--- config.mk ---
export PLATFORM = asap7
export DESIGN_NAME = hs_tx_arbiter
export DESIGN_NICKNAME = d
export VERILOG_FILES = /design/src/rtl/hs_arb_pkg.sv /design/src/rtl/hs_rr_pick.sv /design/src/rtl/hs_tx_arbiter.sv
export SDC_FILE = /design/constraint.sdc
export NUM_CORES = 1
export LEC_CHECK = 0
export ABC_AREA = 1
export ABC_CLOCK_PERIOD_IN_PS = 535
export BUFFER_PORTS_ARGS = -buffer_cell BUFx2_ASAP7_75t_R
export CAP_MARGIN = 25
export CORE_MARGIN = 2
export CORE_UTILIZATION = 57
export CORNER = TC
export DETAILED_ROUTE_END_ITERATION = 10
export HOLD_SLACK_MARGIN = 2.0
export PLACE_DENSITY = 0.84
export SLEW_MARGIN = 0
export SYNTH_ARGS = -nofsm -noshare
export SYNTH_HDL_FRONTEND = slang
export SYNTH_SLANG_ARGS = --single-unit
--- constraint.sdc ---
# times in ps, capacitances in fF
create_clock -name clk_a -period 535 [get_ports clk_a]
set_input_delay 107 -clock clk_a [delete_from_list [all_inputs] [get_ports clk_a]]
set_output_delay 107 -clock clk_a [all_outputs]
set_load 1 [all_outputs]
--- src/rtl/hs_arb_pkg.sv ---
// Shared types and width helpers for the hs_tx_arbiter slice.
package hs_arb_pkg;

    typedef enum logic [1:0] {
        IDLE    = 2'd0,
        SETUP   = 2'd1,
        REQ     = 2'd2,
        RELEASE = 2'd3
    } hs_state_e;

    localparam int NREQ_DEF    = 4;
    localparam int DW_DEF      = 4;
    localparam int TIMEOUT_DEF = 255;

    // Index width for a vector of n entries; never below 1 bit.
    function automatic int idx_w(input int n);
        return (n > 1) ? $clog2(n) : 1;
    endfunction

endpackage

--- src/rtl/hs_rr_pick.sv ---
// Combinational round-robin picker: first set bit of eligible at or above ptr, wrapping.
module hs_rr_pick
    import hs_arb_pkg::*;
#(
    parameter int N  = NREQ_DEF,
    parameter int IW = idx_w(N)
) (
    input  logic [N-1:0]  eligible,
    input  logic [IW-1:0] ptr,
    output logic [IW-1:0] winner,
    output logic          found
);

    logic [IW:0] sum;

    // Scan offsets from far to near so the nearest eligible index wins last.
    always_comb begin
        winner = '0;
        found  = 1'b0;
        sum    = '0;
        for (int k = N - 1; k >= 0; k--) begin
            sum = {1'b0, ptr} + (IW + 1)'(k);
            if (sum >= (IW + 1)'(N)) begin
                sum = sum - (IW + 1)'(N);
            end
            if (eligible[sum[IW-1:0]]) begin
                winner = sum[IW-1:0];
                found  = 1'b1;
            end
        end
    end

endmodule

--- src/rtl/hs_tx_arbiter.sv ---
// Round-robin arbiter and four-phase req/ack sequencer sharing one cross-clock link.
// Define HS_ARB_TIMEOUT_EN to add the REQ-state watchdog driving timeout_err.
//
// state   | meaning
// IDLE    | waiting for an eligible requester with synchronized ack low
// SETUP   | data registered, one cycle of setup before req rises
// REQ     | data_req high, waiting for synchronized ack high
// RELEASE | data_req low, waiting for synchronized ack low, then src_done
module hs_tx_arbiter
    import hs_arb_pkg::*;
#(
    parameter int NREQ    = NREQ_DEF,
    parameter int DW      = DW_DEF,
    parameter int TIMEOUT = TIMEOUT_DEF,
    localparam int IW     = idx_w(NREQ)
) (
    input  logic                 clk_a,
    input  logic                 rst_n,
    input  logic [NREQ-1:0]      src_valid,
    input  logic [NREQ*DW-1:0]   src_data,
    output logic [NREQ-1:0]      src_done,
    input  logic                 data_ack,
    output logic [DW-1:0]        data,
    output logic                 data_req,
    output logic                 busy,
    output logic [IW-1:0]        grant_id,
    output logic                 timeout_err
);

    if (TIMEOUT < 1) begin : g_bad_timeout
        $error("hs_tx_arbiter: TIMEOUT must be at least 1");
    end

    hs_state_e       state;
    logic [IW-1:0]   ptr;
    logic            ack_m;
    logic            ack_s;
    logic [NREQ-1:0] eligible;
    logic [IW-1:0]   winner;
    logic            found;
    logic [DW-1:0]   src_arr [NREQ];

    for (genvar i = 0; i < NREQ; i++) begin : g_split
        assign src_arr[i] = src_data[i*DW +: DW];
    end

    always_ff @(posedge clk_a or negedge rst_n) begin
        if (!rst_n) begin
            ack_m <= 1'b0;
            ack_s <= 1'b0;
        end else begin
            ack_m <= data_ack;
            ack_s <= ack_m;
        end
    end

    // The requester pulsing done this cycle must not win again on the same edge.
    assign eligible = src_valid & ~src_done;

    hs_rr_pick #(.N(NREQ), .IW(IW)) u_pick (
        .eligible (eligible),
        .ptr      (ptr),
        .winner   (winner),
        .found    (found)
    );

`ifdef HS_ARB_TIMEOUT_EN
    localparam int TW = idx_w(TIMEOUT);
    localparam logic [TW-1:0] TMO_LAST = TW'(TIMEOUT - 1);

    logic [TW-1:0] tmo_cnt;
    logic          tmo_hit;

    assign tmo_hit = (state == REQ) && !ack_s && (tmo_cnt == TMO_LAST);

    always_ff @(posedge clk_a or negedge rst_n) begin
        if (!rst_n) begin
            tmo_cnt     <= '0;
            timeout_err <= 1'b0;
        end else begin
            timeout_err <= tmo_hit;
            tmo_cnt     <= (state == REQ) ? tmo_cnt + 1'b1 : '0;
        end
    end
`else
    assign timeout_err = 1'b0;
`endif

    always_ff @(posedge clk_a or negedge rst_n) begin
        if (!rst_n) begin
            state    <= IDLE;
            data     <= '0;
            data_req <= 1'b0;
            src_done <= '0;
            busy     <= 1'b0;
            grant_id <= '0;
            ptr      <= '0;
        end else begin
            src_done <= '0;
            case (state)
                IDLE: begin
                    if (!ack_s && found) begin
                        data     <= src_arr[winner];
                        grant_id <= winner;
                        busy     <= 1'b1;
                        state    <= SETUP;
                    end
                end
                SETUP: begin
                    data_req <= 1'b1;
                    state    <= REQ;
                end
                REQ: begin
                    if (ack_s) begin
                        data_req <= 1'b0;
                        state    <= RELEASE;
                    end
`ifdef HS_ARB_TIMEOUT_EN
                    else if (tmo_hit) begin
                        data_req <= 1'b0;
                        state    <= RELEASE;
                    end
`endif
                end
                RELEASE: begin
                    if (!ack_s) begin
                        src_done[grant_id] <= 1'b1;
                        ptr   <= (grant_id == IW'(NREQ - 1)) ? '0 : grant_id + 1'b1;
                        busy  <= 1'b0;
                        state <= IDLE;
                    end
                end
                default: state <= IDLE;
            endcase
        end
    end

endmodule

==> results of run 1 <==
==> synthesized netlist by cell type (4+ instances only) <==
library cell	number	share of area
NOR2x2	5	0.035
NAND2x2	6	0.042
INVx2	9	0.025
OAI21x1	18	0.10
AO21x1	7	0.029
AND3x1	12	0.050
INVx1	25	0.052
NAND2x1	9	0.037
NOR2x1	13	0.054
AND2x2	4	0.017
DFFASRHQNx1	18	0.32
AOI21x1	28	0.16
==> flip-flops by register name (all words and copies together) (netlist names) <==
register and flops:
data_req 1, ack_m 1, state 2, src_done 4, ack_s 1, grant_id 2, busy 1, ptr 2
data 4
==> worst max-delay path, delay by kind of cell, from the launching register on <==
family | cells | cell delay [ps]
buf+inv | 2 | 34
flops | 1 | 122
simple gates | 4 | 72
compound gates | 5 | 142
==> cell families after synthesis <==
logic type / count (synthesis) / synth area share
compound gates: 58 / 0.313
simple gates: 50 / 0.238
buf+inv: 38 / 0.105
other cells: 2 / 0.00415
xor+xnor: 2 / 0.0152
flops: 18 / 0.324
==> final timing paths <==
path                            slack (ps)          end  startpoint
min in group asynchronous               64  src_done[3]       rst_n
worst min register to register          46        ack_s       ack_m
worst max-delay path                   144      data[2]      ptr[0]
worst max register to register         144      data[2]      ptr[0]
max in group asynchronous              448      data[3]       rst_n
worst min-delay path                    46        ack_s       ack_m
==> area by class of cell <==
cell class | instances | area (sq um)
clock buffer | 4 | 0.394
tap | 42 | 1.22
multi-input combinational | 110 | 11.9
inverter | 34 | 1.62
sequential | 18 | 6.82
fill | 191 | 8.68
tie | 19 | 0.831
timing repair buffer | 34 | 2.48
==> metal layers <==
layer	share of wire	vias to the layer above
M1	-	621
M5	0.073	0
M2	0.30	808
M7	0	-
M6	0	0
M4	0.11	28
M3	0.52	89
==> report_power, final <==
| part | switching (mW) | leakage (nW) | internal, mW | total, mW |
|---|---|---|---|---|
| Combinational | 0.145 | 12.4 | 0.0835 | 0.228 |
| Sequential | 0.0200 | 3.05 | 0.0554 | 0.0754 |
| Clock | 0.0120 | 0.443 | 0.0120 | 0.0240 |
==> metrics by stage <==
stage,util,instance area [sq um],hold WS (ps),worst slack [ps]
3_3_place_gp,0.733,24.9,47.2,157
5_1_grt,0.745,25.3,49.3,131
2_1_floorplan,-,21.8,46.6,210
3_5_place_dp,0.733,24.9,47.9,147
4_1_cts,0.745,25.3,46.5,146
6_report,0.745,25.3,46.2,144
==> results.sh, run 1 <==
export IMPL_status="finished clean"
export IMPL_hold_viol=0
export IMPL_clockBufferDepth=2
export IMPL_clk_pin_slew_worst_paths_ps=30
export IMPL_p_leak_nw=15.9
export IMPL_vias=1546
export IMPL_async_flop_share=1.00
export IMPL_tns_ps=0
export IMPL_drc=0
export IMPL_cap_violations=0
export IMPL_finalCriticalPeriod_ps=391
export IMPL_core_area_sq_um=34.0
export IMPL_drive_gt1_frac=0.301
export IMPL_num_rows=21
export IMPL_wl_m2_microns=127
export IMPL_critical_path_class="flop to flop"
export IMPL_cp_max_fo=13
export IMPL_clkSinkCount=18
export IMPL_netlist_area_sq_um=21.1
export IMPL_grt_ovfl_total=0
export IMPL_worst_slew_pin_slew_ps=149
export IMPL_top_usage_layer="M3"
export IMPL_wl_per_cell_microns=1.62
export IMPL_mostFrequentLayoutCell="BUFx2"
export IMPL_numCtsBuffers=3
export IMPL_areaGrowthSynthToFinish_pct=20.1
export IMPL_cts_repair_resized=0
export IMPL_initial_utilization=0.620
export IMPL_critPathRequiredTime_ps=562
export IMPL_clk_latency_ps=45
export IMPL_cpPeakStageDelay_ps=122
export IMPL_wl_microns=424
export IMPL_hpwl_microns=373
export IMPL_finalNetCount=243
export IMPL_clock_skew_ps=3.64
export IMPL_diodes=0
export IMPL_dieWidth_microns=10.1
export IMPL_routed_via_density=5.92
export IMPL_critPathCaptureType="flop"
export IMPL_crit_top_cell="AOI21x1"
export IMPL_hold_depth=1
export IMPL_slew_headroom=0.534
export IMPL_max_vdd_ir_drop_mv=3.47
export IMPL_rr_worst_depth=11
export IMPL_place_inst=257
export IMPL_synth_cell_types=26
export IMPL_setup_viol=0
export IMPL_cts_tree="built"
export IMPL_post_route_period_util=0.732
export IMPL_power_total_mw=0.328
export IMPL_m2_usage=0.0984
export IMPL_powerDensity_mw_per_mm2=12900
export IMPL_path_cells="AOI21x1, INVx2, NAND2x2, NOR2x1, NOR2x2, INVx2, NOR2x1, OAI21x1, AOI21x1, AOI21x1, AOI21x1"
export IMPL_die_h_microns=10.1
export IMPL_yosysWarnings=1
export IMPL_dr_wl_m3_microns=219
export IMPL_gr_usage_m3=0.112
export IMPL_finalMaxSlewViolations=0
export IMPL_ys_seq_area_frac=0.324
export IMPL_cts_setup_buffers=0
export IMPL_use_m4=0.0221
export IMPL_cts_root_buf="BUFx2"
export IMPL_timing_fmax_mhz=2550
export IMPL_mostFrequentLayoutCells="BUFx2, AOI21x1, INVx1"
export IMPL_synthFlopType="DFFASRHQNx1"
export IMPL_grt_pass1_vias=1591
export IMPL_io_pins=36
export IMPL_avgSynthCellArea_sq_um=0.125
export IMPL_stdcell_count=261
export IMPL_hold_buffers=0
export IMPL_grt_max_degree=19
export IMPL_grt_pass1_wl_microns=699
export IMPL_grt_usage=0.0527
export IMPL_initialDrtViolationCount=52
export IMPL_rsz0062_at_grt="no"
export IMPL_wl_m4_microns=45
export IMPL_io_buffers=34
export IMPL_critical_path_slowest_cell="DFFASRHQNx1"
export IMPL_die_area_sq_um=102
export IMPL_critPathArrivalTime_ps=419
export IMPL_htree_levels=1
export IMPL_synth_seq_cells=18
export IMPL_start_kind="flop"
export IMPL_place_gp_congestion=0.534
export IMPL_hp_class="flop to flop"
export IMPL_postSynthCellCount=168
export IMPL_firstDrtPassIters=2
export IMPL_ant_nets=0
(Power assumes the default switching activity.)
==> run 2, diff against run 1 <==
ABC_AREA = 0   (was 1)
ABC_CLOCK_PERIOD_IN_PS = 336   (was 535)
CORE_UTILIZATION = 48   (was 57)
PLACE_DENSITY = 0.77   (was 0.84)
clock period = 336 ps   (was 535 ps; I/O delays follow)
==> results.sh, run 2 <==
export IMPL_status="finished clean"
export IMPL_drc=0
export IMPL_synth_seq_cells=18
export IMPL_mostFrequentLayoutCell="BUFx2"
export IMPL_fin_ws_ps=33.8
export IMPL_p_comb_frac=0.515
export IMPL_grt_usage=0.0472
export IMPL_critPathRequiredTime_ps=366
export IMPL_wl_per_cell_microns=1.79
export IMPL_clockBufferDepth=2
export IMPL_wl_microns=391
export IMPL_setup_viol=0
export IMPL_grt_max_degree=19
export IMPL_timing_fmax_mhz=3310
export IMPL_fin_hold_ws_ps=17.5
export IMPL_top_regs="data: 4 flops, src_done: 4 flops"
export IMPL_finalCriticalPeriod_ps=302
export IMPL_r2r_start="ptr[0]"
export IMPL_io_buffers=34
export IMPL_numCtsBuffers=3
export IMPL_critical_path_class="flop to flop"
export IMPL_mostFrequentLayoutCells="BUFx2, INVx1, DFFASRHQNx1, TIEHIx1, NAND2x1"
export IMPL_finalNetCount=201
export IMPL_switching_share=0.396
export IMPL_powerDensity_mw_per_mm2=13900
export IMPL_crit_top_cell="AND3x1"
export IMPL_pre_cts_ws_ps=35.8
export IMPL_core_area_sq_um=33.4
export IMPL_avgSynthCellArea_sq_um=0.138
export IMPL_critPathCaptureType="flop"
export IMPL_hpwl_microns=327
export IMPL_pwr_share_seq=0.357
export IMPL_clkSinkCount=18
export IMPL_firstDrtPassIters=2
export IMPL_tns_ps=0
export IMPL_die_area_sq_um=99.4
export IMPL_cp_max_fo=11
export IMPL_critical_path_slowest_cell="DFFASRHQNx1"
export IMPL_rsz0062_at_grt="no"
export IMPL_cpPeakStageDelay_ps=81
export IMPL_max_vdd_ir_drop_mv=8.77
export IMPL_cts_repair_resized=0
export IMPL_initial_utilization=0.512
export IMPL_grt_pass1_wl_microns=614
export IMPL_clk_pin_slew_worst_paths_ps=32
export IMPL_areaGrowthSynthToFinish_pct=27.2
export IMPL_synthFlopType="DFFASRHQNx1"
export IMPL_final_util=0.652
export IMPL_clock_skew_ps=3.85
export IMPL_hold_viol=0
export IMPL_routed_via_density=6.20
export IMPL_cts_tree="built"
export IMPL_io_pins=36
export IMPL_clock_power_share=0.129
export IMPL_p_int_mw=0.183
export IMPL_post_route_period_util=0.899
export IMPL_netlist_area_sq_um=17.1
export IMPL_finalMaxSlewViolations=0
export IMPL_diodes=0
export IMPL_worstHoldStart="data_ack"
export IMPL_grt_pass1_vias=1263
export IMPL_postSynthCellCount=124
export IMPL_vias=1358
export IMPL_num_rows=21
export IMPL_clk_latency_ps=46
export IMPL_start_kind="flop"
export IMPL_synth_top_cells_by_area="DFFASRHQNx1, NAND2x1, AND3x1, AO211x2, AO21x1"
export IMPL_drive_gt1_frac=0.379
export IMPL_p_leak_nw=13.9
export IMPL_initialDrtViolationCount=39
export IMPL_cts_root_buf="BUFx2"
export IMPL_cap_violations=0
export IMPL_cp_startpoint="ptr[0]"
export IMPL_slew_headroom=0.712
export IMPL_synth_top_area_share=0.399
export IMPL_synth_cell_types=32
export IMPL_hold_buffers=0
export IMPL_synth_common_cells="DFFASRHQNx1, INVx1, NAND2x1"
export IMPL_worst_slew_pin_slew_ps=92.0
export IMPL_hp_class="primary input to flop"
export IMPL_critPathArrivalTime_ps=332
export IMPL_place_gp_congestion=0.511
export IMPL_cts_setup_buffers=0
export IMPL_ant_nets=0
export IMPL_yosys_area_top_type="DFFASRHQNx1"
export IMPL_die_h_microns=9.97
export IMPL_grt_ovfl_total=0
export IMPL_yosysWarnings=1
export IMPL_async_flop_share=1.00
export IMPL_htree_levels=1
export IMPL_ys_seq_area_frac=0.399
export IMPL_path_cells="BUFx3, OR5x1, AND3x1, AND3x1, AO211x2, OA22x2"
export IMPL_dieWidth_microns=9.97
export IMPL_p_sw_mw=0.120
-- run 2: changes by cell type in the layout (fill, tap and decap cells not counted), sizes merged, moves of 4 or more --
cell,delta
OAI21,-17
AND2,+5
NOR2,-17
INV,-14
AO211,+4
AOI21,-24
-- run 2: logic make-up (layout without fill, tap and decap cells) --
group	count (synthesis)	after routing	synth area share
DFF	18	18	0.399
buffers and inverters	23	59	0.0691
and+or+nand+nor	45	45	0.241
xor gates and xnor gates	1	1	0.00938
AOI/OAI and AO/OA	35	35	0.276
other	2	19	0.00512
-- run 2: area by class of cell --
type                       instances  area [sq um]
tap                               42          1.22
multi-input combinational         81          9.01
timing repair buffer              35          2.57
fill                             191          11.6
inverter                          20         0.904
clock buffer                       4         0.394
sequential                        18          6.82
tie                               19         0.831
-- run 2: per-layer routing --
metal  GRT usage  wire, microns
M3        0.0992            194
M5        0.0120             12
M4        0.0171             37
M2         0.100            146
M6             0              0
M7             0              0
-- run 2: critical path: cells and delay by family (launching register included) --
family	cells	cell delay (ps)
simple gates	3	122
flops	1	81
compound gates	2	48
buf+inv	1	34
-- run 2: path summary, 6_finish.rpt --
check | endpoint | slack, ps | cells past startpoint
setup / recovery | data[2] | 34 | 6
hold / removal | ack_m | 18 | 1
setup reg to reg | data[2] | 34 | 6
hold reg to reg | ack_s | 46 | 1
max in group asynchronous | grant_id[0] | 288 | 1
min in group asynchronous | data[3] | 23 | 1
-- run 2: power by group through the flow --
stage	Clock, mW	Sequential (mW)	Combinational [mW]
after floorplan	0	0.106	0.125
after global placement	0	0.109	0.154
after detailed placement	0	0.110	0.156
after CTS	0.0395	0.108	0.157
after global routing	0.0412	0.109	0.164
final	0.0390	0.108	0.156
-- run 2: per-stage QoR --
| step | power (mW) | cells | cell area [sq um] |
|---|---|---|---|
| detailed placement | 0.266 | 215 | 21.4 |
| global route | 0.314 | 219 | 21.8 |
| global placement | 0.264 | 215 | 21.4 |
| floorplan | 0.231 | 141 | 17.8 |
| finish | 0.303 | 219 | 21.8 |
| CTS | 0.304 | 219 | 21.8 |
==> run 3, diff against run 2 <==
BUFFER_PORTS_ARGS = -buffer_cell BUFx4_ASAP7_75t_R   (was -buffer_cell BUFx2_ASAP7_75t_R)
==> results.sh, run 3 (same netlist as run 2, synthesis figures left out) <==
export IMPL_hold_viol=0
export IMPL_cts_setup_buffers=0
export IMPL_slew_headroom=0.711
export IMPL_place_gp_congestion=0.501
export IMPL_grt_pass1_vias=1223
export IMPL_max_vdd_ir_drop_mv=9.47
export IMPL_fin_ws_ps=38.3
export IMPL_wl_m4_microns=38
export IMPL_clock_power_share=0.123
export IMPL_clock_skew_ps=4.04
export IMPL_pre_cts_ws_ps=31.4
export IMPL_crit_top_cell="AND3x1"
export IMPL_mostFrequentLayoutCells="BUFx4, INVx1, DFFASRHQNx1, TIEHIx1, NAND2x1"
export IMPL_finalCriticalPeriod_ps=298
export IMPL_fill_cells=209
export IMPL_io_pins=36
export IMPL_areaGrowthSynthToFinish_pct=33.5
export IMPL_vias=1327
export IMPL_wl_microns=392
export IMPL_clockBufferDepth=2
export IMPL_core_area_sq_um=33.4
export IMPL_p_leak_nw=15.9
export IMPL_placed_cell_area_sq_um=22.4
export IMPL_place_inst=216
export IMPL_finalNetCount=202
export IMPL_post_route_period_util=0.886
export IMPL_path_cells="AND4x2, AOI221x1, AND3x1, AND3x1, AO211x2, OA22x2"
export IMPL_wl_m2_microns=150
export IMPL_switching_share=0.379
export IMPL_cpPeakStageDelay_ps=82
export IMPL_cp_max_fo=11
export IMPL_status="finished clean"
export IMPL_ant_nets=0
export IMPL_cap_violations=0
export IMPL_grt_usage=0.0492
export IMPL_firstDrtPassIters=2
export IMPL_critPathRequiredTime_ps=366
export IMPL_critical_path_slowest_cell="DFFASRHQNx1"
export IMPL_power_total_mw=0.316
export IMPL_critical_path_class="flop to flop"
export IMPL_grt_pass1_wl_microns=629
export IMPL_critPathArrivalTime_ps=327
export IMPL_final_util=0.684
export IMPL_hp_class="primary input to async pin"
export IMPL_initial_utilization=0.512
export IMPL_p_comb_frac=0.538
export IMPL_cts_tree="built"
export IMPL_clk_pin_slew_worst_paths_ps=32
export IMPL_p_int_mw=0.196
export IMPL_finalInstanceArea_sq_um=22.8
export IMPL_tns_ps=0
export IMPL_numCtsBuffers=3
export IMPL_drc=0
export IMPL_p_sw_mw=0.120
export IMPL_clkSinkCount=18
export IMPL_cts_repair_resized=0
export IMPL_powerDensity_mw_per_mm2=13900
export IMPL_hold_buffers=0
export IMPL_clk_latency_ps=46
export IMPL_grt_max_degree=19
export IMPL_routed_via_density=6.03
export IMPL_top_regs="data: 4 flops, src_done: 4 flops"
export IMPL_pwr_share_seq=0.339
export IMPL_critPathCaptureType="flop"
export IMPL_cts_root_buf="BUFx2"
export IMPL_initialDrtViolationCount=27
export IMPL_grt_ovfl_total=0
export IMPL_die_h_microns=9.97
export IMPL_io_buffers=34
export IMPL_path_buf_inv=0
export IMPL_die_area_sq_um=99.4
export IMPL_finalMaxSlewViolations=0
export IMPL_dieWidth_microns=9.97
export IMPL_timing_fmax_mhz=3360
export IMPL_stdcell_count=220
export IMPL_fin_hold_ws_ps=19.8
export IMPL_critical_path_top_delay_family="simple AND/OR/NAND/NOR gates"
export IMPL_dr_max_layer_used="M5"
export IMPL_drive_gt1_frac=0.382
export IMPL_hpwl_microns=330
export IMPL_dr_wl_m3_microns=188
export IMPL_worst_slew_pin_slew_ps=92.4
export IMPL_wl_per_cell_microns=1.78
export IMPL_mostFrequentLayoutCell="BUFx4"
export IMPL_htree_levels=1
export IMPL_rsz0062_at_grt="no"
export IMPL_start_kind="flop"
export IMPL_setup_viol=0
export IMPL_diodes=0
export IMPL_num_rows=21
run 3: final cells by class:
| cell class | instances | area [sq um] | area share |
|---|---|---|---|
| tap | 42 | 1.22 | 0.0536 |
| sequential | 18 | 6.82 | 0.299 |
| inverter | 20 | 0.904 | 0.0396 |
| multi-input combinational | 81 | 9.01 | 0.395 |
| tie | 19 | 0.831 | 0.0364 |
| timing repair buffer | 36 | 3.65 | 0.160 |
| clock buffer | 4 | 0.394 | 0.0172 |
run 3: power by group through the flow:
stage	clock [mW]	combinational, mW	sequential [mW]
after detailed placement	0	0.171	0.110
after floorplan	0	0.125	0.106
after CTS	0.0396	0.172	0.108
final	0.0389	0.170	0.107
after global placement	0	0.169	0.109
after global routing	0.0414	0.179	0.109
run 3: worst register-to-register path, stage by stage, from the launching register on:
cell and delay [ps]:
DFFASRHQNx1 82, AND4x2 33, AOI221x1 16, AND3x1 63, AND3x1 40, AO211x2 27
OA22x2 21
run 3: path summary, 6_finish.rpt:
check	start	to	slack (ps)	cells after the start
max in group asynchronous	rst_n	src_done[3]	296	1
min in group clk_a	data_ack	ack_m	24	1
hold / removal	rst_n	data[3]	20	1
setup / recovery	ptr[1]	data[2]	38	6
hold reg to reg	ack_m	ack_s	46	1
setup reg to reg	ptr[1]	data[2]	38	6
run 3: metal layers:
metal,vias to the layer above,GRT usage
M3,86,0.0998
M2,708,0.106
M1,516,-
M7,-,0
M6,0,0
M4,17,0.0183
M5,0,0.0141
